===== src/rtl/wr_sched_pkg.sv =====
// Shared types and constants for the write-burst scheduler.
package wr_sched_pkg;

  typedef enum logic [1:0] {
    ST_IDLE      = 2'd0,
    ST_REQ       = 2'd1,
    ST_DATA      = 2'd2,
    ST_WAIT_DONE = 2'd3
  } state_e;

  localparam int unsigned BYTE_BITS = 8;

  // Bytes carried by one beat of the given data width
  function automatic int unsigned beat_bytes(input int unsigned data_width);
    return data_width / BYTE_BITS;
  endfunction

endpackage


===== src/rtl/wr_burst_sched_rr_arb2.sv =====
// Two-requester round-robin arbiter; priority flips to the loser when i_update strobes.
module rr_arb2 (
  input  logic       clk,
  input  logic       rst,
  input  logic [1:0] i_req,
  input  logic       i_update,
  output logic       o_gnt_vld_c,
  output logic       o_gnt_idx_c
);

  logic r_prio;

  always_comb begin
    o_gnt_vld_c = |i_req;
    o_gnt_idx_c = 1'b0;
    if (i_req == 2'b11) o_gnt_idx_c = r_prio;
    else                o_gnt_idx_c = i_req[1];
  end

  always_ff @(posedge clk) begin
    if (rst)                          r_prio <= 1'b0;
    else if (i_update && o_gnt_vld_c) r_prio <= ~o_gnt_idx_c;
  end

endmodule


===== src/rtl/wr_burst_sched.sv =====
// Schedules fixed-length AXI write bursts from two FWFT FIFOs into per-channel address rings.
// Optional macro WR_SCHED_STAT_EN enables the per-channel completed-burst counters.
module wr_burst_sched
  import wr_sched_pkg::*;
#(
  parameter int unsigned DATA_WIDTH = 64,
  parameter int unsigned CNT_WIDTH  = 8,
  parameter int unsigned ADDR_WIDTH = 30,
  parameter int unsigned BURST_LEN  = 16,
  parameter int unsigned CH0_BASE   = 32'h0000_0000,
  parameter int unsigned CH0_END    = 32'h0000_0400,
  parameter int unsigned CH1_BASE   = 32'h0000_1000,
  parameter int unsigned CH1_END    = 32'h0000_1400
) (
  input  logic                  axi_clk,
  input  logic                  axi_rst,
  input  logic [CNT_WIDTH-1:0]  ch0_rd_data_count,
  input  logic [CNT_WIDTH-1:0]  ch1_rd_data_count,
  input  logic [DATA_WIDTH-1:0] ch0_rd_data,
  input  logic [DATA_WIDTH-1:0] ch1_rd_data,
  output logic                  ch0_fifo_rd_en,
  output logic                  ch1_fifo_rd_en,
  output logic                  wr_burst_req,
  output logic [ADDR_WIDTH-1:0] wr_burst_addr,
  output logic [7:0]            wr_burst_len,
  input  logic                  wr_burst_ack,
  input  logic                  wr_data_req,
  output logic [DATA_WIDTH-1:0] wr_data,
  input  logic                  wr_burst_done,
  output logic                  busy,
  output logic                  active_ch,
  output logic [31:0]           ch0_burst_cnt,
  output logic [31:0]           ch1_burst_cnt
);

  localparam int unsigned BEAT_W      = $clog2(BURST_LEN);
  localparam int unsigned CMP_W       = CNT_WIDTH + 9;
  localparam int unsigned AW1         = ADDR_WIDTH + 1;
  localparam int unsigned BURST_BYTES = beat_bytes(DATA_WIDTH) * BURST_LEN;

  state_e                r_state;
  logic [BEAT_W-1:0]     r_beat;
  logic [ADDR_WIDTH-1:0] r_ch0_addr;
  logic [ADDR_WIDTH-1:0] r_ch1_addr;

  logic                  w_ch0_elig;
  logic                  w_ch1_elig;
  logic                  w_gnt_vld;
  logic                  w_gnt_idx;
  logic                  w_pop;
  logic [AW1-1:0]        w_ch0_sum;
  logic [AW1-1:0]        w_ch1_sum;
  logic [ADDR_WIDTH-1:0] w_ch0_next;
  logic [ADDR_WIDTH-1:0] w_ch1_next;

  assign w_ch0_elig = CMP_W'(ch0_rd_data_count) >= CMP_W'(BURST_LEN);
  assign w_ch1_elig = CMP_W'(ch1_rd_data_count) >= CMP_W'(BURST_LEN);

  rr_arb2 u_arb (
    .clk         (axi_clk),
    .rst         (axi_rst),
    .i_req       ({w_ch1_elig, w_ch0_elig}),
    .i_update    (r_state == ST_IDLE),
    .o_gnt_vld_c (w_gnt_vld),
    .o_gnt_idx_c (w_gnt_idx)
  );

  // Extra MSB on the sum keeps the wrap compare correct near the top of the address space
  assign w_ch0_sum  = {1'b0, r_ch0_addr} + AW1'(BURST_BYTES);
  assign w_ch1_sum  = {1'b0, r_ch1_addr} + AW1'(BURST_BYTES);
  assign w_ch0_next = (w_ch0_sum >= AW1'(CH0_END)) ? ADDR_WIDTH'(CH0_BASE) : w_ch0_sum[ADDR_WIDTH-1:0];
  assign w_ch1_next = (w_ch1_sum >= AW1'(CH1_END)) ? ADDR_WIDTH'(CH1_BASE) : w_ch1_sum[ADDR_WIDTH-1:0];

  // Zero-latency pop path; reset blocks pops in the cycle it is asserted
  assign w_pop          = (r_state == ST_DATA) && wr_data_req && !axi_rst;
  assign ch0_fifo_rd_en = w_pop && !active_ch;
  assign ch1_fifo_rd_en = w_pop && active_ch;
  assign wr_data        = active_ch ? ch1_rd_data : ch0_rd_data;

  always_ff @(posedge axi_clk) begin
    if (axi_rst) begin
      r_state       <= ST_IDLE;
      r_beat        <= '0;
      r_ch0_addr    <= ADDR_WIDTH'(CH0_BASE);
      r_ch1_addr    <= ADDR_WIDTH'(CH1_BASE);
      wr_burst_req  <= 1'b0;
      wr_burst_addr <= ADDR_WIDTH'(CH0_BASE);
      wr_burst_len  <= 8'd0;
      busy          <= 1'b0;
      active_ch     <= 1'b0;
    end else begin
      case (r_state)
        ST_IDLE: begin
          if (w_gnt_vld) begin
            r_state       <= ST_REQ;
            active_ch     <= w_gnt_idx;
            busy          <= 1'b1;
            wr_burst_req  <= 1'b1;
            wr_burst_addr <= w_gnt_idx ? r_ch1_addr : r_ch0_addr;
            wr_burst_len  <= 8'(BURST_LEN - 1);
          end
        end
        ST_REQ: begin
          if (wr_burst_ack) begin
            wr_burst_req <= 1'b0;
            r_beat       <= '0;
            r_state      <= ST_DATA;
          end
        end
        ST_DATA: begin
          if (wr_data_req) begin
            if (r_beat == BEAT_W'(BURST_LEN - 1)) begin
              r_beat  <= '0;
              r_state <= ST_WAIT_DONE;
            end else begin
              r_beat <= r_beat + 1'b1;
            end
          end
        end
        ST_WAIT_DONE: begin
          if (wr_burst_done) begin
            if (active_ch) r_ch1_addr <= w_ch1_next;
            else           r_ch0_addr <= w_ch0_next;
            busy    <= 1'b0;
            r_state <= ST_IDLE;
          end
        end
        default: r_state <= ST_IDLE;
      endcase
    end
  end

`ifdef WR_SCHED_STAT_EN
  logic w_done;
  assign w_done = (r_state == ST_WAIT_DONE) && wr_burst_done;

  always_ff @(posedge axi_clk) begin
    if (axi_rst) begin
      ch0_burst_cnt <= 32'd0;
      ch1_burst_cnt <= 32'd0;
    end else if (w_done) begin
      if (active_ch) ch1_burst_cnt <= ch1_burst_cnt + 32'd1;
      else           ch0_burst_cnt <= ch0_burst_cnt + 32'd1;
    end
  end
`else
  assign ch0_burst_cnt = 32'd0;
  assign ch1_burst_cnt = 32'd0;
`endif

endmodule


===== config.mk =====
export PLATFORM = asap7
export DESIGN_NAME = wr_burst_sched
export DESIGN_NICKNAME = d
export VERILOG_FILES = /design/src/rtl/wr_sched_pkg.sv /design/src/rtl/wr_burst_sched_rr_arb2.sv /design/src/rtl/wr_burst_sched.sv
export SDC_FILE = /design/constraint.sdc
export NUM_CORES = 1
export LEC_CHECK = 0
export BUFFER_PORTS_ARGS = -buffer_cell BUFx4_ASAP7_75t_R
export CAP_MARGIN = 10
export CELL_PAD_IN_SITES_DETAIL_PLACEMENT = 1
export CELL_PAD_IN_SITES_GLOBAL_PLACEMENT = 1
export CORE_ASPECT_RATIO = 0.9
export CORE_MARGIN = 1
export CORE_UTILIZATION = 21
export CORNER = BC
export CTS_CLUSTER_DIAMETER = 40
export DETAILED_ROUTE_END_ITERATION = 12
export HOLD_SLACK_MARGIN = 8.0
export PLACE_DENSITY = 0.76
export SYNTH_ARGS = -nofsm -noshare
export SYNTH_HDL_FRONTEND = slang
export SYNTH_HIERARCHICAL = 1
export SYNTH_MINIMUM_KEEP_SIZE = 0
export SYNTH_SLANG_ARGS = --single-unit

===== constraint.sdc =====
# times in ps, capacitances in fF
create_clock -name axi_clk -period 180 [get_ports axi_clk]
set_clock_uncertainty 5 [all_clocks]
set_input_delay 27 -clock axi_clk [delete_from_list [all_inputs] [get_ports axi_clk]]
set_output_delay 27 -clock axi_clk [all_outputs]
set_load 1 [all_outputs]

# Yosys cells after proc, flatten, opt, wreduce, memory -nomap -nowiden
# Cells that the tools add are included.
# totals
register_bits	101
latchBits	0
ram_bits	0
rom_bits	0
in_bits	149
output_inout_bits	171
wordCells	68
memories	0
# op_classes
add_sub_neg	3
multipliers	0
div_mod_pow	0
magnitude_cmp	4
n_eq_ne	10
n_shift	0
muxes	20
bitwise_logic	2
n_reduce_logical	19
# op_table
operator	n
30-bit 2-to-1 mux	3
64-bit 2-to-1 mux	1
30-bit by 8-bit adder with 31-bit output, second input constant	2
31-bit by 11-bit greater-or-equal comparator with 1-bit output, second input constant	1
31-bit by 13-bit greater-or-equal comparator with 1-bit output, second input constant	1
8-bit by 5-bit greater-or-equal comparator with 1-bit output, second input constant	2
3-bit AND reduction	5
4-bit 2-to-1 mux	3
2-bit 2-to-1 mux	5
2-bit != test, second input constant	4
2-bit one-hot mux with 4 select lines	1
4-bit one-hot mux with 2 select lines	1
2-bit == test, second input constant	3
2-bit nonzero test	3
1-bit logical AND	5
5-bit AND reduction	1
4-bit by 1-bit adder with 4-bit output, second input constant	1
4-bit == test, second input constant	1
1-bit 2-to-1 mux	4
1-bit one-hot mux with 2 select lines	2
2-bit by 1-bit == test with 1-bit output, second input constant	1
1-bit logical NOT	2
2-bit logical NOT	1
2-bit by 1-bit != test with 1-bit output, second input constant	1
3 further kinds	4

# Logic depth before layout (Yosys ltp)
# Gate-level depths: netlist of the first run.
# depth
ltp_word	4
depth_mapped	7
depth_no_buf	7

# Modules after synthesis
# Netlist of the first run, hierarchy kept.
# by_module_without_submodules
module	n_inst	cells_each	area_each_um2	seq_area_each_um2
wr_burst_sched	1	379	37.339	7.290
rr_arb2	1	8	0.889	0.292

# Least setup slack after synthesis of the first run
# Ideal clock, no wire load.
# synth_timing
path_kind	flip-flop to flip-flop
startpoint	register r_state[0]
endpoint	register r_ch1_addr[11]
setup_time_ps	14.9
t_arrival_ps	157.9
required_ps	160.1
slack_ps	2.2
stages_incl_launch_ff	6
path_buffers	1
period_less_slack_ps	177.8
cell_sequence	DFFHQNx1 -> BUFx6f -> OR4x2 -> OR3x1 -> XOR2x2 -> AND2x4
# synth_between
elab_chain_len	2
# synth_lines
element	line	text
start: declaration	wr_burst_sched.sv:41	state_e r_state;
start signal: assignment	wr_burst_sched.sv:82	r_state <= ST_IDLE;
start signal: assignment	wr_burst_sched.sv:95	r_state <= ST_REQ;
start signal: assignment	wr_burst_sched.sv:107	r_state <= ST_DATA;
2-bit == test	wr_burst_sched.sv:92	case (r_state)
3-bit AND reduction (no source line)	--	
end signal: assignment	wr_burst_sched.sv:85	r_ch1_addr <= ADDR_WIDTH'(CH1_BASE);
end signal: assignment	wr_burst_sched.sv:122	if (active_ch) r_ch1_addr <= w_ch1_next;
end: declaration	wr_burst_sched.sv:44	logic [ADDR_WIDTH-1:0] r_ch1_addr;
# No other way between the ends.
# A chain may end at the register's enable or synchronous reset.

# Worst setup path after layout of the first run
# layout_timing
startpoint	register active_ch
endpoint	output port wr_data[17]
# layout_between
elab_chain_len	1
# layout_lines
element	line	text
start: declaration	wr_burst_sched.sv:31	output logic active_ch,
start signal: assignment	wr_burst_sched.sv:96	active_ch <= w_gnt_idx;
64-bit 2-to-1 mux	wr_burst_sched.sv:78	assign wr_data = active_ch ? ch1_rd_data : ch0_rd_data;
end: declaration	wr_burst_sched.sv:28	output logic [DATA_WIDTH-1:0] wr_data,
# No other way between the ends.

==> impl_metrics.ini, run 1 <==
[pwr]
p_per_area_nw_per_um2 = 28200
p_leak_nw = 46.08
ir_drop_v = 0.005293

[routing]
ant_nets = 0
first_pass_iters = 2
viasPerCell = 5.563
wirelength_mm = 1.537
vias = 3955
route.m4.wl_um = 193
drc = 0
wl_m2_um = 569
drtIter0Drc = 42
wl_m3_um = 626
wire_per_inst_um = 2.162

[cells_and_area]
area_growth_pct = 70.78
multi_input_area_um2 = 23.18
nFillCells = 1183
drive_gt1_share_pct = 57.54
layout_common_cells = BUFx4, TIELOx1, AO21x1, AND2x2, AND2x4
nNetsFinal = 767
antenna_cells = 0
regArea_um2 = 7.582
final_common_cell = BUFx4

[synth]
synth-xor-area-share_pct = 2.517
synth_flop_cell = DFFHQNx1
syn_avg_cell_area_um2 = 0.09878
syn-cell-area_um2 = 38.23
yosysUniqueCellTypes = 29
synth_comb_area_leader = simple AND/OR/NAND/NOR gates
synth-simple-area-share_pct = 28.91
synth-async-reset-ratio_pct = 0
seq_area_frac_synth_pct = 19.83
synth_compound_area_share_pct = 23.91
yosys_warnings = 33
postSynthCellCount = 387
synthAdderAreaFrac_pct = 0
ys_ff_latch = 26

[worst_setup_path]
end_kind = output port
path_cells = BUFx6f -> BUFx12f -> AND2x2 -> AO21x1 -> BUFx4
path_class = reg2out
cp-startpoint = active_ch
crit_arrival_ps = 182
crit_path_start_kind = flop
r2r-start = r_state[1]
required_ps = 148
crit_fanout = 18
crit_slowest_cell = DFFHQNx1
cp_slowest_stage_delay_ps = 43
rr_worst_depth = 5

[clocking]
tritoncts.num_buffers = 3
path_clk_slew_ps = 21
ctsHoldBuffers = 0
cts_tree = built
ctsLongestPathBuffers = 2
htreeDepth = 1
clock_sinks = 26
clkLatencyLatePin_ps = 42
cts-root-buf = BUFx4

[timing]
setup_tns_ps = -1959
slew_violations = 0
worst_slack_ps = -34.01
slew_headroom_pct = 87.11
worstMarginPinSlew_ps = 41.25
rsz0062_at_grt = true
finalHoldViolations = 0
setup_viol = 67
whs_ps = 9.347
min_period_ps = 214.0
fmax_mhz = 4673
post-route-period-util_pct = 118.9

[worst_hold_path]
min_from = wr_burst_done
holdPathStages = 3
hold_class = in2reg

[floorplan]
fp.dieW_um = 16.22
core_area_um2 = 179.5
num_rows = 47
io_pins = 320
dieHeight_um = 14.80
die_area_um2 = 240.1
start_util_pct = 21.29

[place]
place_ws_ps = -5.634
gp_congestion = 0.5469
hpwl_mm = 1.265
port_buffers = 219

[grt]
grt_pass1_wl_mm = 2.215
grt_usage_pct = 7.281
grt_max_degree = 19
grt_pass1_vias = 4197
overflow = 0

[run]
maxCapViolations = 0

[status]
violations = setup timing
outcome = complete, but fails checks
stage by stage:
stage | power (mW) | cells | instance area [um^2] | utilization (%)
floorplan | 1.026 | 478 | 42.21 | -
global placement | 1.556 | 700 | 61.28 | 34.13
detailed placement | 1.571 | 700 | 61.28 | 34.13
CTS | 1.832 | 710 | 64.71 | 36.04
global route | 1.915 | 711 | 65.29 | 36.37
finish | 1.841 | 711 | 65.29 | 36.37
final timing paths:
kind                    end  slack, ps
max             wr_data[17]        -34
min              r_state[1]          9
max reg2reg  r_ch1_addr[11]          5
min reg2reg       r_beat[3]         35
state kept, by name, summed over array words and instances (netlist names):
register	flops
r_ch0_addr	3
wr_burst_len	1
u_arb/r_prio	1
active_ch	1
wr_burst_req	1
r_beat	4
wr_burst_addr	6
r_ch1_addr	6
r_state	2
busy	1
kinds of logic after synthesis:
family / after synthesis
AOI/OAI and AO/OA: 94
and+or+nand+nor: 123
other: 1
xor gates and xnor gates: 6
buffers and inverters: 137
DFF: 26
synthesized netlist by cell type, types with 3 or more instances:
cell type    n  area share [%]
DFFHQNx1    26              20
NAND2x1      3            0.69
AOI211x1     3             1.4
AO21x1      68              16
AND3x1      15             3.4
BUFx2      111              21
AND2x2      72              16
OR2x2        5             1.1
AOI21x1      6             1.8
OA21x2       7             1.9
INVx1       21             2.4
OR3x1       11             2.5
XOR2x2       3             1.3
INVx2        3            0.46
NOR2x1       8             1.8
OA211x2      5             1.5
XNOR2x2      3             1.3
OAI21x1      4             1.2
OR4x1        3            0.80
per-layer routing:
layer	track usage, %	vias to the layer above	share of wire [%]
M5	3.611	0	9.6
M4	3.405	156	13
M1	-	1532	-
M6	0	0	0
M3	13.50	345	41
M2	15.21	1922	37
M7	0	-	0
final cells by class:
class                      instances  share of cell area [%]
tap                               94                   4.198
multi-input combinational        223                   35.51
timing repair buffer             248                   40.20
tie                               92                   6.163
inverter                          24                   1.742
sequential                        26                   11.61
clock inverter                     1                  0.1117
clock buffer                       3                  0.4690
critical path, delay by kind of cell (launching register included):
kind                   cells  cell delay [ps]
AOI/OAI and AO/OA          1               15
buffers and inverters      3               56
DFF                        1               43
and+or+nand+nor            1               20
where the power goes:
group | switching [mW] | internal, mW
Sequential | 0.0220 | 0.271
Combinational | 0.538 | 0.895
Clock | 0.0715 | 0.0435
timing repair:
item,in CTS,in global routing
setup endpoints to repair,67,69
setup buffers,2,1
pin swaps,20,21
resized for setup,53,16
cloned,4,0
(Power assumes the default switching activity.)
==> run 2, diff against run 1 <==
--- a/config.mk
+++ b/config.mk
@@ -10,13 +10,14 @@
 export CELL_PAD_IN_SITES_DETAIL_PLACEMENT = 1
 export CELL_PAD_IN_SITES_GLOBAL_PLACEMENT = 1
 export CORE_ASPECT_RATIO = 0.9
-export CORE_MARGIN = 1
-export CORE_UTILIZATION = 21
+export CORE_MARGIN = 2
+export CORE_UTILIZATION = 22
 export CORNER = BC
+export CTS_BUF_LIST = BUFx4_ASAP7_75t_R BUFx8_ASAP7_75t_R
 export CTS_CLUSTER_DIAMETER = 40
 export DETAILED_ROUTE_END_ITERATION = 12
 export HOLD_SLACK_MARGIN = 8.0
-export PLACE_DENSITY = 0.76
+export PLACE_DENSITY = 0.79
 export SYNTH_ARGS = -nofsm -noshare
 export SYNTH_HDL_FRONTEND = slang
 export SYNTH_HIERARCHICAL = 1
==> run 2 against run 1 <==
  * The run still ends with setup timing unresolved
  * Clock-buffer cell count is the same
  * Critical path depth did not move
  * Via count increased by 4.0%
  * Die area is 23% higher
  * Flip-flop and latch count unchanged
  * Setup slack worse by 2.2 ps
  * Cell count up 0.42%
  * Sequential power is 2% higher
  * Largest power group unchanged
  * Highest routed layer unchanged
==> impl_metrics.ini, run 2 (same netlist as run 1, synthesis figures left out) <==
[status]
violations = setup timing
outcome = complete, but fails checks

[pwr]
p_per_area_nw_per_um2 = 29250
ir_drop_v = 0.004849
p_leak_nw = 51.94

[cells_and_area]
layoutNonFillerInstCount = 714
final_util_pct = 41.04
nFillCells = 1116
largestRegisters = r_ch1_addr x6, wr_burst_addr x6, r_beat x4
regArea_um2 = 7.596
area_growth_pct = 80.32
drive_gt1_share_pct = 58.17
final_common_cell = BUFx4
nNetsFinal = 774
antenna_cells = 0
multi_input_area_um2 = 24.93
layout_common_cells = BUFx4, TIELOx1, AO21x1, BUFx4f, AND2x4

[place]
dp.cells = 696
port_buffers = 219
hpwl_mm = 1.603
gp_congestion = 0.5239
place_ws_ps = -4.039

[floorplan]
dieHeight_um = 16.51
start_util_pct = 22.76
io_pins = 320
die_area_um2 = 295.4
core_area_um2 = 168.0
num_rows = 45
fp.dieW_um = 17.90

[worst_setup_path]
r2r-start = active_ch
worstReg2RegEnd = r_ch1_addr[11]
rr_worst_depth = 5
crit_path_start_kind = flop
end_kind = output port
crit_fanout = 6
cp-startpoint = active_ch
endpoint = wr_data[4]
required_ps = 148
path_class = reg2out
reg2reg_slack_ps = -10
crit_arrival_ps = 184

[timing]
min_period_ps = 216.2
setup_viol = 71
worstMarginPinSlew_ps = 62.46
slew_violations = 0
worst_slack_ps = -36.21
slew_headroom_pct = 80.48
rsz0062_at_grt = true
finalHoldViolations = 0
post-route-period-util_pct = 120.1
whs_ps = 9.188
fmax_mhz = 4625

[clocking]
cts-root-buf = BUFx4
path_clk_slew_ps = 23
cts_tree = built
htreeDepth = 1
tritoncts.num_buffers = 3
ctsHoldBuffers = 0
ctsLongestPathBuffers = 2
clock_sinks = 26
clkLatencyLatePin_ps = 42

[routing]
viasPerCell = 5.761
wire_per_inst_um = 2.625
wl_m3_um = 735
drtIter0Drc = 76
vias = 4113
first_pass_iters = 4
ant_nets = 0
wirelength_mm = 1.874
route.m4.wl_um = 258
drc = 0
wl_m2_um = 650

[grt]
grt_usage_pct = 7.033
overflow = 0
grt_pass1_wl_mm = 2.588
grt_max_degree = 27
grt_pass1_vias = 4136

[worst_hold_path]
hold_class = in2reg

[run]
maxCapViolations = 0
-- run 2: changes by cell type in the layout (fill, tap and decap cells not counted), sizes merged --
cell | previous run | this run
BUF | 251 | 258
-- run 2: where the power goes --
group	switching [mW]	internal, mW
clock network	0.0715	0.0436
registers	0.0271	0.272
logic	0.602	1.00
total	0.701	1.32
-- run 2: routing by layer --
layer  GRT usage, %  part of all wire [%]  vias to the layer above
M1                -                     -                     1546
M2            13.38                    35                     2026
M3            12.80                    39                      385
M4            4.401                    14                      156
M5            4.170                    12                        0
M6                0                     0                        0
M7                0                     0                        -
-- run 2: how the worst min path moves through the flow --
stage,end,depth (start not counted),start
after floorplan,wr_burst_addr[7],1,axi_rst
after global placement,r_beat[3],1,r_beat[3]
after detailed placement,r_beat[3],1,r_beat[3]
after CTS,r_state[1],3,wr_burst_done
after global routing,r_state[1],3,wr_burst_done
final,r_state[1],3,wr_burst_done
-- run 2: what timing repair did --
item	in CTS	in global routing
setup buffers	4	2
cloned	7	1
resized for setup	69	90
setup endpoints to repair	67	70
pin swaps	20	48
-- run 2: worst max-delay path, stage by stage, from the launching register on --
cell      delay (ps)
DFFHQNx2          54
BUFx6f            23
BUFx12f           16
AND2x4            14
AO21x1            18
BUFx4f            14
-- run 2: per-stage QoR --
stage	total power [mW]	area [um^2]	TNS (ps)
after global placement	1.556	60.99	-0.9407
after global routing	2.094	68.93	-2459
after detailed placement	1.571	60.99	-8.320
after CTS	1.879	65.13	-2174
after floorplan	1.026	42.21	0
final	2.016	68.93	-2176
-- run 2: cell type report --
type / count / area share [%]
clock buffers: 3 / 0.4442
inverters: 24 / 1.607
repair buffers: 255 / 41.01
tie cells: 92 / 5.838
clock inverters: 1 / 0.1058
well taps: 90 / 3.807
multi-input cells: 223 / 36.17
flip-flops and latches: 26 / 11.02
==> run 3, diff against run 2 <==
--- a/config.mk
+++ b/config.mk
@@ -7,17 +7,18 @@
 export LEC_CHECK = 0
 export BUFFER_PORTS_ARGS = -buffer_cell BUFx4_ASAP7_75t_R
 export CAP_MARGIN = 10
-export CELL_PAD_IN_SITES_DETAIL_PLACEMENT = 1
+export CELL_PAD_IN_SITES_DETAIL_PLACEMENT = 0
 export CELL_PAD_IN_SITES_GLOBAL_PLACEMENT = 1
 export CORE_ASPECT_RATIO = 0.9
 export CORE_MARGIN = 2
 export CORE_UTILIZATION = 22
 export CORNER = BC
 export CTS_BUF_LIST = BUFx4_ASAP7_75t_R BUFx8_ASAP7_75t_R
-export CTS_CLUSTER_DIAMETER = 40
+export CTS_CLUSTER_DIAMETER = 50
 export DETAILED_ROUTE_END_ITERATION = 12
 export HOLD_SLACK_MARGIN = 8.0
 export PLACE_DENSITY = 0.79
+export RECOVER_POWER = 100
 export SYNTH_ARGS = -nofsm -noshare
 export SYNTH_HDL_FRONTEND = slang
 export SYNTH_HIERARCHICAL = 1
==> run 3 against run 2 <==
  * The flow still finishes with violations (setup timing)
  * Clock-buffer cell count is the same
  * Sequential power is essentially flat
  * Combinational power is essentially flat
  * Sequential share of layout area grew 0.25 points
  * Largest cell class unchanged
  * Largest power group unchanged
==> impl_metrics.ini, run 3 (same netlist as run 1, synthesis figures left out) <==
[worst_hold_path]
hold_class = in2reg

[cells_and_area]
final_common_cell = BUFx4
nNetsFinal = 777
final_util_pct = 40.15
antenna_cells = 0
area_growth_pct = 76.39
design_area_um2 = 67.43
largestRegisters = r_ch1_addr x6, wr_burst_addr x6, r_beat x4
layoutNonFillerInstCount = 717
layout_common_cells = BUFx4, TIELOx1, AO21x1, AND2x2
drive_gt1_share_pct = 58.21

[status]
violations = setup timing
outcome = complete, but fails checks

[worst_setup_path]
required_ps = 148
crit_arrival_ps = 183
crit_fanout = 25
path_class = reg2out
end_kind = output port
path_cells = BUFx6f -> INVx6 -> BUFx12f -> AO21x1 -> BUFx4
crit_path_start_kind = flop
crit_slowest_cell = DFFHQNx2
cp_slowest_stage_delay_ps = 51
timing.critical_path.buf_inv = 4
cpLargestDelayFamily = buffers and inverters

[place]
placed_area_um2 = 60.99
gp_congestion = 0.5239
hpwl_mm = 1.476
dp.cells = 696
port_buffers = 219
place_ws_ps = -1.193

[clocking]
cts_tree = built
clkLatencyLatePin_ps = 41
cts-root-buf = BUFx4
ctsLongestPathBuffers = 2
tritoncts.num_buffers = 3
htreeDepth = 1
path_clk_slew_ps = 22
clock_sinks = 26

[routing]
first_pass_iters = 2
drtIter0Drc = 25
drc = 0
viasPerCell = 5.555
wirelength_mm = 1.723
wire_per_inst_um = 2.403
ant_nets = 0
vias = 3983

[timing]
slew_headroom_pct = 79.80
worstMarginPinSlew_ps = 64.64
slew_violations = 0
fmax_mhz = 4640
rsz0062_at_grt = true
post-route-period-util_pct = 119.7
finalHoldViolations = 0
min_period_ps = 215.5
setup_viol = 71
worst_slack_ps = -35.49

[pwr]
p_per_area_nw_per_um2 = 29280
clock_power_share_pct = 5.8
pwr-share-comb_pct = 79.3
p_seq_share_pct = 15.0
p_switching_mw = 0.6641
p_int_mw = 1.311
p_leak_nw = 49.10
ir_drop_v = 0.005750
switching_share_pct = 33.63

[floorplan]
core_area_um2 = 168.0
die_area_um2 = 295.4
io_pins = 320
start_util_pct = 22.76
dieHeight_um = 16.51
fp.dieW_um = 17.90
num_rows = 45

[grt]
grt_max_degree = 26
grt_usage_pct = 6.406
grt_pass1_vias = 3848
overflow = 0
grt_pass1_wl_mm = 2.376

[run]
maxCapViolations = 0
-- run 3: cell types whose count changed in the layout (fill, tap and decap cells not counted), sizes merged --
cell,delta
BUF,+3
-- run 3: per-stage QoR --
stage | setup TNS, ps | power, mW | hold slack, ps
6_report | -2191 | 1.975 | 9.048
5_1_grt | -2494 | 2.048 | 9.695
4_1_cts | -2238 | 1.872 | 9.130
3_5_place_dp | -2.332 | 1.559 | 34.32
3_3_place_gp | -0.9407 | 1.556 | 34.02
2_1_floorplan | 0 | 1.026 | 17.26
-- run 3: timing repair --
action,CTS,global route
setup buffers,6,3
gates resized for setup,65,47
endpoints found under the setup margin,67,73
pin swaps,20,19
cloned,6,2
hold buffers,0,0
-- run 3: cell type report --
| class | instances | area (um^2) |
|---|---|---|
| Timing Repair Buffer | 258 | 28.58 |
| Multi-Input combinational cell | 223 | 23.07 |
| Inverter | 24 | 1.166 |
| Fill cell | 804 | 100.5 |
| Tap cell | 90 | 2.624 |
| Clock inverter | 1 | 0.07290 |
| Clock buffer | 3 | 0.3062 |
| Tie cell | 92 | 4.024 |
| Sequential cell | 26 | 7.596 |
-- run 3: worst register-to-register path: stages, from the launching register on --
cell and delay [ps]:
DFFHQNx2 52, BUFx6f 19, BUFx3 14, OR4x2 36
OR3x1 30, XOR2x2 27, AND2x4 13
-- run 3: worst paths after layout --
kind                            slack (ps)        endpoint  cells past startpoint          start
worst min register to register          35       r_beat[3]                      1      r_beat[3]
worst max register to register         -21  r_ch1_addr[11]                      6      active_ch
worst max-delay path                   -35      wr_data[1]                      5      active_ch
worst min-delay path                     9      r_state[1]                      3  wr_burst_done
-- run 3: per-layer routing --
layer | GRT usage [%] | routed length [um]
M7 | 0 | 0
M6 | 0 | 0
M5 | 3.322 | 195
M4 | 4.309 | 256
M3 | 11.93 | 687
M2 | 12.00 | 584
-- run 3: power by group through the flow --
stage,Clock (mW),Combinational [mW],Sequential (mW)
floorplan,0,0.725,0.301
global placement,0,1.25,0.307
detailed placement,0,1.25,0.307
CTS,0.115,1.46,0.297
global route,0.119,1.63,0.298
finish,0.114,1.57,0.296
